File: src/rtl/pulse_acq_pkg.sv
// Shared types and constants for the pulse report framer.
// Macro PULSE_REPORT_CKSUM_EN appends a checksum byte and makes the frame 12 bytes long instead of 11.
package pulse_acq_pkg;
  localparam logic [7:0] HDR0_DEF = 8'hA5;
  localparam logic [7:0] HDR1_DEF = 8'h5A;
`ifdef PULSE_REPORT_CKSUM_EN
  localparam int FRAME_LEN = 12;
`else
  localparam int FRAME_LEN = 11;
`endif
  localparam int IDX_W = 4;
  typedef logic [IDX_W-1:0] idx_t;
  typedef enum logic [1:0] {IDLE, SEND, GAP} state_t;
endpackage

File: src/rtl/pulse_report_framer_if.sv
// Groups the measurement input strobe and the TX FIFO write port.
// The framer uses the slave view. The measurement source and the FIFO use the master view.
interface pulse_report_framer_if #(parameter int USEDW_W = 8);
  logic [31:0]        period;
  logic [31:0]        width;
  logic               meas_valid;
  logic               tx_fifo_wen;
  logic [7:0]         tx_fifo_wdata;
  logic               tx_fifo_full;
  logic [USEDW_W-1:0] tx_fifo_usedw;

  modport slave (
    input  period, width, meas_valid, tx_fifo_full, tx_fifo_usedw,
    output tx_fifo_wen, tx_fifo_wdata
  );
  modport master (
    output period, width, meas_valid, tx_fifo_full, tx_fifo_usedw,
    input  tx_fifo_wen, tx_fifo_wdata
  );
endinterface

File: src/rtl/pulse_frame_byte_sel.sv
// Combinational mux: byte index -> frame byte (header, seq, big-endian period/width, cksum).
module pulse_frame_byte_sel
  import pulse_acq_pkg::*;
#(
  parameter logic [7:0] HDR0 = HDR0_DEF,
  parameter logic [7:0] HDR1 = HDR1_DEF
) (
  input  idx_t        idx,
  input  logic [7:0]  seq,
  input  logic [31:0] period,
  input  logic [31:0] width,
  input  logic [7:0]  cksum,
  output logic [7:0]  dat
);
  always_comb begin
    dat = 8'h00;
    case (idx)
      4'd0:    dat = HDR0;
      4'd1:    dat = HDR1;
      4'd2:    dat = seq;
      4'd3:    dat = period[31:24];
      4'd4:    dat = period[23:16];
      4'd5:    dat = period[15:8];
      4'd6:    dat = period[7:0];
      4'd7:    dat = width[31:24];
      4'd8:    dat = width[23:16];
      4'd9:    dat = width[15:8];
      4'd10:   dat = width[7:0];
      4'd11:   dat = cksum;
      default: dat = 8'h00;
    endcase
  end
endmodule

File: src/rtl/pulse_report_framer.sv
// Packs each measurement into a fixed-length frame and writes it to the UART TX FIFO.
// A frame starts only if the FIFO has room for all of it. Define PULSE_REPORT_CKSUM_EN to append the cksum byte.
module pulse_report_framer
  import pulse_acq_pkg::*;
#(
  parameter int         FIFO_DEPTH = 256,
  parameter int         USEDW_W    = 8,
  parameter logic [7:0] HDR0       = HDR0_DEF,
  parameter logic [7:0] HDR1       = HDR1_DEF
) (
  input  logic                        clk,
  input  logic                        rst,
  input  logic                        ena,
  pulse_report_framer_if.slave        bus,
  output logic                        busy,
  output logic [15:0]                 frame_cnt,
  output logic [15:0]                 drop_cnt
);
  localparam int START_MAX = FIFO_DEPTH - FRAME_LEN;

  state_t             state, state_n;
  idx_t               idx, idx_n, sel_idx;
  logic               pending, start, emit, frame_done;
  logic [31:0]        p_per, p_wid, s_per, s_wid;
  logic [7:0]         seq, cksum, byte_dat;
  logic [USEDW_W-1:0] usedw;

  assign usedw      = bus.tx_fifo_usedw;
  assign start      = (state == IDLE) && pending && ena && (int'(usedw) <= START_MAX);
  assign frame_done = (state == SEND) && (state_n == GAP);
  assign busy       = (state != IDLE);

  pulse_frame_byte_sel #(.HDR0(HDR0), .HDR1(HDR1)) u_byte_sel (
    .idx    (sel_idx),
    .seq    (seq),
    .period (s_per),
    .width  (s_wid),
    .cksum  (cksum),
    .dat    (byte_dat)
  );

  always_ff @(posedge clk or negedge rst) begin
    if (!rst) begin
      state <= IDLE;
      idx   <= '0;
    end else begin
      state <= state_n;
      idx   <= idx_n;
    end
  end

  // The first byte leaves on the IDLE->SEND edge, so idx always names the next byte to send.
  always_comb begin
    state_n = state;
    idx_n   = idx;
    sel_idx = idx;
    emit    = 1'b0;
    case (state)
      IDLE: begin
        idx_n = '0;
        if (start) begin
          state_n = SEND;
          sel_idx = '0;
          emit    = !bus.tx_fifo_full;
          idx_n   = emit ? idx_t'(1) : idx_t'(0);
        end
      end
      SEND: begin
        if (idx == idx_t'(FRAME_LEN)) begin
          state_n = GAP;
        end else begin
          emit  = !bus.tx_fifo_full;
          idx_n = emit ? idx + idx_t'(1) : idx;
        end
      end
      GAP: begin
        state_n = IDLE;
        idx_n   = '0;
      end
      default: state_n = IDLE;
    endcase
  end

  always_ff @(posedge clk or negedge rst) begin
    if (!rst) begin
      bus.tx_fifo_wen   <= 1'b0;
      bus.tx_fifo_wdata <= 8'h00;
      pending           <= 1'b0;
      p_per             <= '0;
      p_wid             <= '0;
      s_per             <= '0;
      s_wid             <= '0;
      seq               <= 8'h00;
      frame_cnt         <= 16'h0000;
      drop_cnt          <= 16'h0000;
    end else begin
      bus.tx_fifo_wen   <= emit;
      bus.tx_fifo_wdata <= emit ? byte_dat : 8'h00;
      if (start) begin
        s_per <= p_per;
        s_wid <= p_wid;
      end
      if (bus.meas_valid) begin
        p_per <= bus.period;
        p_wid <= bus.width;
      end
      // A strobe in the same cycle as the shadow copy refills pending without counting a drop.
      pending <= bus.meas_valid | (pending & ~start);
      if (bus.meas_valid && pending && !start && drop_cnt != 16'hFFFF)
        drop_cnt <= drop_cnt + 16'h0001;
      if (frame_done) begin
        frame_cnt <= frame_cnt + 16'h0001;
        seq       <= seq + 8'h01;
      end
    end
  end

`ifdef PULSE_REPORT_CKSUM_EN
  always_ff @(posedge clk or negedge rst) begin
    if (!rst)
      cksum <= 8'h00;
    else if (start)
      cksum <= 8'h00;
    else if (emit && state == SEND && idx >= idx_t'(2) && idx <= idx_t'(FRAME_LEN-2))
      cksum <= cksum + byte_dat;
  end
`else
  assign cksum = 8'h00;
`endif
endmodule

File: src/flat_wrapper.sv
// flat-port wrapper written by rule: the top's interface ports become plain ports
module pulse_report_framer_flat import pulse_acq_pkg::*;
#(
  parameter int         FIFO_DEPTH = 256,
  parameter int         USEDW_W    = 8,
  parameter logic [7:0] HDR0       = HDR0_DEF,
  parameter logic [7:0] HDR1       = HDR1_DEF
)
  (clk, rst, ena, busy, frame_cnt, drop_cnt, bus_period, bus_width, bus_meas_valid, bus_tx_fifo_full, bus_tx_fifo_usedw, bus_tx_fifo_wen, bus_tx_fifo_wdata);
  pulse_report_framer_if #(.USEDW_W(USEDW_W)) bus_i ();
  input  logic clk;
  input  logic rst;
  input  logic ena;
  output logic busy;
  output logic [15:0] frame_cnt;
  output logic [15:0] drop_cnt;
  input wire logic [$bits(bus_i.period)-1:0] bus_period;
  input wire logic [$bits(bus_i.width)-1:0] bus_width;
  input wire logic [$bits(bus_i.meas_valid)-1:0] bus_meas_valid;
  input wire logic [$bits(bus_i.tx_fifo_full)-1:0] bus_tx_fifo_full;
  input wire logic [$bits(bus_i.tx_fifo_usedw)-1:0] bus_tx_fifo_usedw;
  output wire logic [$bits(bus_i.tx_fifo_wen)-1:0] bus_tx_fifo_wen;
  output wire logic [$bits(bus_i.tx_fifo_wdata)-1:0] bus_tx_fifo_wdata;
  assign bus_i.period = bus_period;
  assign bus_i.width = bus_width;
  assign bus_i.meas_valid = bus_meas_valid;
  assign bus_i.tx_fifo_full = bus_tx_fifo_full;
  assign bus_i.tx_fifo_usedw = bus_tx_fifo_usedw;
  assign bus_tx_fifo_wen = bus_i.tx_fifo_wen;
  assign bus_tx_fifo_wdata = bus_i.tx_fifo_wdata;
  pulse_report_framer #(.FIFO_DEPTH(FIFO_DEPTH), .USEDW_W(USEDW_W), .HDR0(HDR0), .HDR1(HDR1)) u_core (.clk(clk), .rst(rst), .ena(ena), .bus(bus_i), .busy(busy), .frame_cnt(frame_cnt), .drop_cnt(drop_cnt));
endmodule
File: config.mk
export PLATFORM = asap7
export DESIGN_NAME = pulse_report_framer_flat
export DESIGN_NICKNAME = d
export VERILOG_FILES = /design/src/rtl/pulse_acq_pkg.sv /design/src/rtl/pulse_report_framer_if.sv /design/src/rtl/pulse_frame_byte_sel.sv /design/src/rtl/pulse_report_framer.sv /design/src/flat_wrapper.sv
export SDC_FILE = /design/constraint.sdc
export NUM_CORES = 1
export LEC_CHECK = 0
export ABC_AREA = 0
export BUFFER_PORTS_ARGS = -buffer_cell BUFx2_ASAP7_75t_R
export CAP_MARGIN = 30
export CORE_MARGIN = 1
export CORE_UTILIZATION = 60
export CORNER = WC
export DETAILED_ROUTE_END_ITERATION = 7
export PLACE_DENSITY = 0.83
export SLEW_MARGIN = 20
export SYNTH_ARGS = -nofsm -noshare
export SYNTH_HDL_FRONTEND = slang
export SYNTH_HIERARCHICAL = 1
export SYNTH_MINIMUM_KEEP_SIZE = 0
export SYNTH_SLANG_ARGS = --single-unit
export TNS_END_PERCENT = 1
File: constraint.sdc
# times in ps, capacitances in fF
create_clock -name clk -period 1330 [get_ports clk]
set_clock_uncertainty 5 [all_clocks]
set_input_delay 399 -clock clk [delete_from_list [all_inputs] [get_ports clk]]
set_output_delay 399 -clock clk [all_outputs]
set_load 0.5 [all_outputs]
==> impl_results.md, run 1 <==
* Fmax at 1090 MHz
* Hold depth at 1
* Post-CTS Resized at 0
* Yosys warns at 34
* RD Place Congestion at 0.547
* CP Max Fanout at 15
* Chip width at around 17 um
* Clock Tree Buf Depth at 2
* Vias per inst at 6.71
* Layout Nets at around 1200
* Overall die height at ~17 um
* Status: finished, final reports clean
* Compound-Gate Fraction of Synth Area at 15.4%
* Post-synthesis register bit count at 184
* Leakage at approximately 1.4 uW
* Initial DRT Pass Iterations at 4
* Remaining DRCs at 0
* Cells after Synth at 861
* Cell Area, Synth at 129 um^2
* Tmin final at 915 ps
* Clock latency on the worst-skew pair at 127 ps
* First DRT Iteration DRCs at between 200 and 250
* CP arrival at slightly above 1000 ps
* Postcts setup bufs at 0
* Total power draw at around 470 uW
* Post-route ant nets at 0
* Synth cell types at 37
* CP Class: input pin to register
* Xor and xnor area share after synthesis at 4.28%
* Clock Pin Slew Worst Setup and Hold Paths at 25 ps
* Average wire per standard cell at 1.82 um
* Setup TNS at 0 ps
* Diode count at 0
* Adder-Cell Fraction of Synth Area at 0%
* PortBufs at 117
* Final hold slack at 82.0 ps
* Worst R2R Path Depth at 10
* Final setup fails at 0
* Combinational share of power at ~38%
* Register-to-register setup slack at 598 ps
* Critical path's largest stage delay at 95 ps
* Hold Path Class: register to register
* Max-Cap Viols at 0
* Seq/Total Area, Yosys at between 50% and 60%
* Switching portion of total power at 32.5%
* VDD IR max at 1150 uV
* Hold buffer count at CTS at 0
* Final Hold Fails at 0
* Die area at ~280 um^2
* GRT Total Usage at 10.2%
* Finished Cell Area at 152 um^2
* Critical-path cell list: BUFx2 -> AO21x1 -> AND5x1 -> NOR2x1 -> NOR2x1 -> INVx2 -> AND2x2 -> AND2x2 -> AO32x1 -> OR4x1 -> AND2x2
* Crit share post-route at 68.8%
* Most used cell, CP: AND2x2
* CTS tree: built
* M3 WL at 1110 um
* DPL Wire Length at approximately 1700 um
* Internal at 314 uW
* Final WL at approximately 2300 um
* Initial Utilization at approximately three fifths
* Clk network pwr share at 22.2%
* Via count at 8512
* Simple-gate portion of the synthesized area at around a fifth
* Worst Max-Slew Pin Slew at 244 ps
* M2 Wirelength at approximately 840 um
* Placed cell area at 146 um^2
* CTS Sinks at 184
* Gr ovfl total at 0
* Sequential Power Share at approximately two fifths
* Slowest cell on crit path: NOR2x1
* WL M4 at ~280 um
* Area grow syn2layout at 17.7%
* Root buffer cell: BUFx4
* Vias in the first global route at 7730
* Row count at 53
* Crit end category: register
* Largest family of logic cells by synthesized area: simple AND/OR/NAND/NOR gates
* Relative slew slack at 23.6%
* # H-tree levels at 4
* Synth Flop Type: DFFASRHQNx1
* CTS buffer count at 17
* Pwr per Cell Area at 3080 mW/mm^2
* Syn_area_per_cell at 0.150 um^2
* Io pins at 119
* FFs w/ async S/R, synth at between 90% and 100%
* Largest net degree at the start of global routing at 100
* RSZ-0062 raised after global routing: no
* Startpoint types: input pin
* Sw power at between 150 and 200 uW
* Share of cells above drive strength 1 at 27.0%
* Global-route wire length before repair at 3740 um
* Core area at 209 um^2
* Fin. max-slew vios at 0
* CP required at 1432 ps
-- routing by layer --
layer / global-route usage (%) / up-vias / share of wire [%]
M3: 19.3 / 614 / 48
M4: 2.86 / 78 / 12
M1: - / 3168 / -
M7: 0 / - / 0
M5: 3.22 / 0 / 3.5
M2: 25.5 / 4652 / 36
M6: 0 / 0 / 0
-- final timing paths --
check	start	endpoint
max in group asynchronous	rst	u_core/idx[3]
min in group asynchronous	rst	u_core/drop_cnt[13]
worst min register to register	u_core/p_wid[23]	u_core/s_wid[23]
worst max register to register	u_core/state[0]	u_core/bus.tx_fifo_wdata[2]
worst min-delay path	u_core/p_wid[23]	u_core/s_wid[23]
worst max-delay path	bus_tx_fifo_usedw[2]	u_core/bus.tx_fifo_wdata[2]
-- cell usage in the layout, fill, tap and decap left out, types with 18 or more instances in the layout --
cell	count
INVx1	126
AND3x1	25
BUFx10	18
OA21x2	72
AND2x2	43
DFFASRHQNx1	184
NOR2x1	82
BUFx2	117
AO21x1	88
XNOR2x2	29
NAND2x1	66
TIEHIx1	184
-- registers in the layout (all words and copies together), names as in the netlist --
signal	count
u_core/s_per	32
u_core/seq	8
u_core/s_wid	32
u_core/bus.tx_fifo_wdata	8
u_core/bus.tx_fifo_wen	1
u_core/state	2
u_core/drop_cnt	16
u_core/idx	4
u_core/frame_cnt	16
u_core/pending	1
u_core/p_per	32
u_core/p_wid	32
-- logic make-up after synthesis --
group                  after synthesis
XOR/XNOR                            34
AO/OA/AOI/OAI                      198
AND/OR/NAND/NOR                    271
buffers and inverters              172
other                                2
flip-flops                         184
-- area by class of cell --
| cell class | count | area (um^2) |
|---|---|---|
| Clock buffer | 23 | 4.27 |
| Clock inverter | 9 | 1.40 |
| Fill cell | 1042 | 56.9 |
| Inverter | 129 | 5.69 |
| Multi-Input combinational cell | 503 | 49.9 |
| Sequential cell | 184 | 69.8 |
| Tap cell | 106 | 3.09 |
| Tie cell | 192 | 8.40 |
| Timing Repair Buffer | 123 | 9.23 |
-- through the flow --
stage | util, % | std cells | setup slack (ps)
floorplan | - | 1051 | 409
global placement | 70.0 | 1237 | 312
detailed placement | 70.0 | 1237 | 309
CTS | 72.7 | 1269 | 430
global route | 72.7 | 1269 | 406
finish | 72.7 | 1269 | 415
-- power by group through the flow --
stage | logic [uW] | registers (uW) | clock network (uW)
3_5_place_dp | 174 | 190 | 0
3_3_place_gp | 172 | 190 | 0
6_report | 176 | 188 | 104
5_1_grt | 184 | 190 | 108
2_1_floorplan | 148 | 187 | 0
4_1_cts | 175 | 188 | 104
-- synthesized netlist by cell type (2+ instances only) --
cell,number,area (um^2)
DFFASRHQNx1,184,69.8
INVx1,126,5.51
AO21x1,88,7.70
NOR2x1,82,7.17
OA21x2,72,7.35
NAND2x1,66,5.77
AND2x2,43,3.76
BUFx2,35,2.55
XNOR2x2,29,4.65
AND3x1,25,2.19
OR3x1,17,1.49
OR4x1,17,1.74
AO32x1,16,1.87
AO22x1,8,1.05
AO221x1,6,0.875
AND4x1,5,0.510
AND5x1,4,0.467
BUFx3,4,0.350
BUFx6f,4,0.583
OR2x2,4,0.350
XNOR2x1,4,0.700
INVx2,3,0.175
AND2x4,2,0.292
AOI21x1,2,0.233
OA211x2,2,0.233
OR5x1,2,0.233
-- worst max-delay path: cells and delay by family --
family | cells | cell delay (ps)
and+or+nand+nor | 7 | 448
AOI/OAI and AO/OA | 2 | 73
buffers and inverters | 2 | 91
(Power assumes the default switching activity.)
==> run 2: changes to the inputs <==
--- a/config.mk
+++ b/config.mk
@@ -9,10 +9,10 @@
 export BUFFER_PORTS_ARGS = -buffer_cell BUFx2_ASAP7_75t_R
 export CAP_MARGIN = 30
 export CORE_MARGIN = 1
-export CORE_UTILIZATION = 60
+export CORE_UTILIZATION = 59
 export CORNER = WC
 export DETAILED_ROUTE_END_ITERATION = 7
-export PLACE_DENSITY = 0.83
+export PLACE_DENSITY = 0.82
 export SLEW_MARGIN = 20
 export SYNTH_ARGS = -nofsm -noshare
 export SYNTH_HDL_FRONTEND = slang
==> constraint.sdc (replaced) <==
# times in ps, capacitances in fF
create_clock -name clk -period 930 [get_ports clk]
set_clock_uncertainty 5 [all_clocks]
set_input_delay 279 -clock clk [delete_from_list [all_inputs] [get_ports clk]]
set_output_delay 279 -clock clk [all_outputs]
set_load 0.5 [all_outputs]
==> impl_results.md, run 2 (synthesis results as in run 1) <==
* VDD IR max at 1730 uV
* Overall die height at 16.8 um
* Sw power at 226 uW
* Via count at 8566
* Clock latency on the worst-skew pair at around 130 ps
* CP Max Fanout at 13
* PortBufs at 117
* Crit share post-route at 79.0%
* Clock Tree Buf Depth at 2
* Remaining DRCs at 0
* Most used cell, CP: AND2x2
* Post-route ant nets at 0
* CP bufs+invs at 2
* Initial Utilization at 60.0%
* Post-CTS Resized at 0
* Core area at 215 um^2
* GRT Total Usage at 10.2%
* Final WL at 2320 um
* CTS buffer count at 17
* Most frequent cells in the layout: DFFASRHQNx1 (184), TIEHIx1 (184), INVx1 (126)
* RSZ-0062 raised after global routing: no
* CP required at a little over 1000 ps
* Clock Pin Slew Worst Setup and Hold Paths at 25 ps
* Postcts setup bufs at 0
* # H-tree levels at 4
* Critical-path cell list: BUFx2 -> AO21x1 -> AND5x1 -> OR2x2 -> AND2x2 -> INVx1 -> AND2x2 -> AO32x1 -> AO221x1 -> AO221x1 -> AND2x2
* Slowest cell on crit path: AND5x1
* Layout Nets at 1227
* Average wire per standard cell at 1.83 um
* Fmax at 1360 MHz
* Sequential Power Share at 40.1%
* Io pins at 119
* Internal at 443 uW
* Share of cells above drive strength 1 at 27.0%
* Gr ovfl total at 0
* CTS tree: built
* CTS Sinks at 184
* Hold buffer count at CTS at 0
* Vias per inst at 6.74
* Largest net degree at the start of global routing at 89
* Setup TNS at 0 ps
* Switching portion of total power at around a third
* Pwr per Cell Area at 4400 mW/mm^2
* First DRT Iteration DRCs at 217
* Hold_sp: u_core/p_wid[23]
* Fin. max-slew vios at 0
* Vias in the first global route at 7797
* Crit end category: register
* Area grow syn2layout at 18.4%
* Leakage at about 1.4 uW
* Worst Max-Slew Pin Slew at 230 ps
* Row count at 54
* Global-route wire length before repair at roughly 3700 um
* Relative slew slack at 28.0%
* Initial DRT Pass Iterations at 4
* Startpoint types: input pin
* Final hold slack at 74.7 ps
* Register-to-register setup slack at 242 ps
* Die area at between 200 and 300 um^2
* CP arrival at 838 ps
* Final Hold Fails at 0
* Clk network pwr share at 22.5%
* CP Class: input pin to register
* DPL Wire Length at roughly 1700 um
* Tmin final at 735 ps
* Chip width at approximately 17 um
* Root buffer cell: BUFx4
* Diode count at 0
* Critical path's largest stage delay at between 70 and 80 ps
* RD Place Congestion at between 0.5 and 0.6
* Hold Path Class: register to register
* Final setup fails at 0
* Crit path from: bus_tx_fifo_usedw[1]
* Delay-heaviest family, CP: simple AND/OR/NAND/NOR gates
* Combinational share of power at a little under two fifths
* Status: finished, final reports clean
* FF-to-FF Start: u_core/state[0]
* Max-Cap Viols at 0
run 2: cell count changes in the layout (fill, tap and decap cells not counted), sizes merged:
| cell | previous run | this run |
|---|---|---|
| BUF | 146 | 141 |
| CKINVDC | 2 | 6 |
| INV | 136 | 137 |
run 2: power by group through the flow:
stage	clock, uW	sequential [uW]	combinational, uW
6_report	151	269	251
5_1_grt	158	272	263
4_1_cts	152	269	249
3_5_place_dp	0	272	249
3_3_place_gp	0	271	246
2_1_floorplan	0	267	211
run 2: cell type report:
class,count,area [um^2]
Clock buffer,18,3.57
Multi-Input combinational cell,503,49.9
Sequential cell,184,69.8
Tie cell,192,8.40
Inverter,129,5.69
Fill cell,1069,62.3
Tap cell,108,3.15
Clock inverter,14,2.95
Timing Repair Buffer,123,9.27
run 2: worst paths after layout:
path                                          endpoint  cells after the start
min reg2reg                           u_core/s_wid[23]                      1
min in group asynchronous          u_core/drop_cnt[15]                      1
max in group asynchronous             u_core/p_per[30]                      2
max                        u_core/bus.tx_fifo_wdata[4]                     11
min                                   u_core/s_wid[23]                      1
max reg2reg                u_core/bus.tx_fifo_wdata[7]                     10
run 2: per-stage QoR:
| stage | utilization, % | worst slack, ps | std cells | power, uW | area (um^2) |
|---|---|---|---|---|---|
| 2_1_floorplan | - | 129 | 1051 | 478 | 137 |
| 3_3_place_gp | 68.0 | 88.2 | 1239 | 517 | 146 |
| 3_5_place_dp | 68.0 | 86.1 | 1239 | 521 | 146 |
| 4_1_cts | 71.0 | 209 | 1271 | 670 | 153 |
| 5_1_grt | 71.0 | 194 | 1271 | 693 | 153 |
| 6_report | 71.0 | 195 | 1271 | 671 | 153 |
run 2: routing by layer:
layer	wire [um]	global-route usage, %	vias to the layer above	part of all wire, %
M7	0	0	-	0
M3	1130	19.7	623	49
M5	86	3.43	0	3.7
M4	271	2.60	80	12
M6	0	0	0	0
M1	-	-	3170	-
M2	836	24.8	4693	36
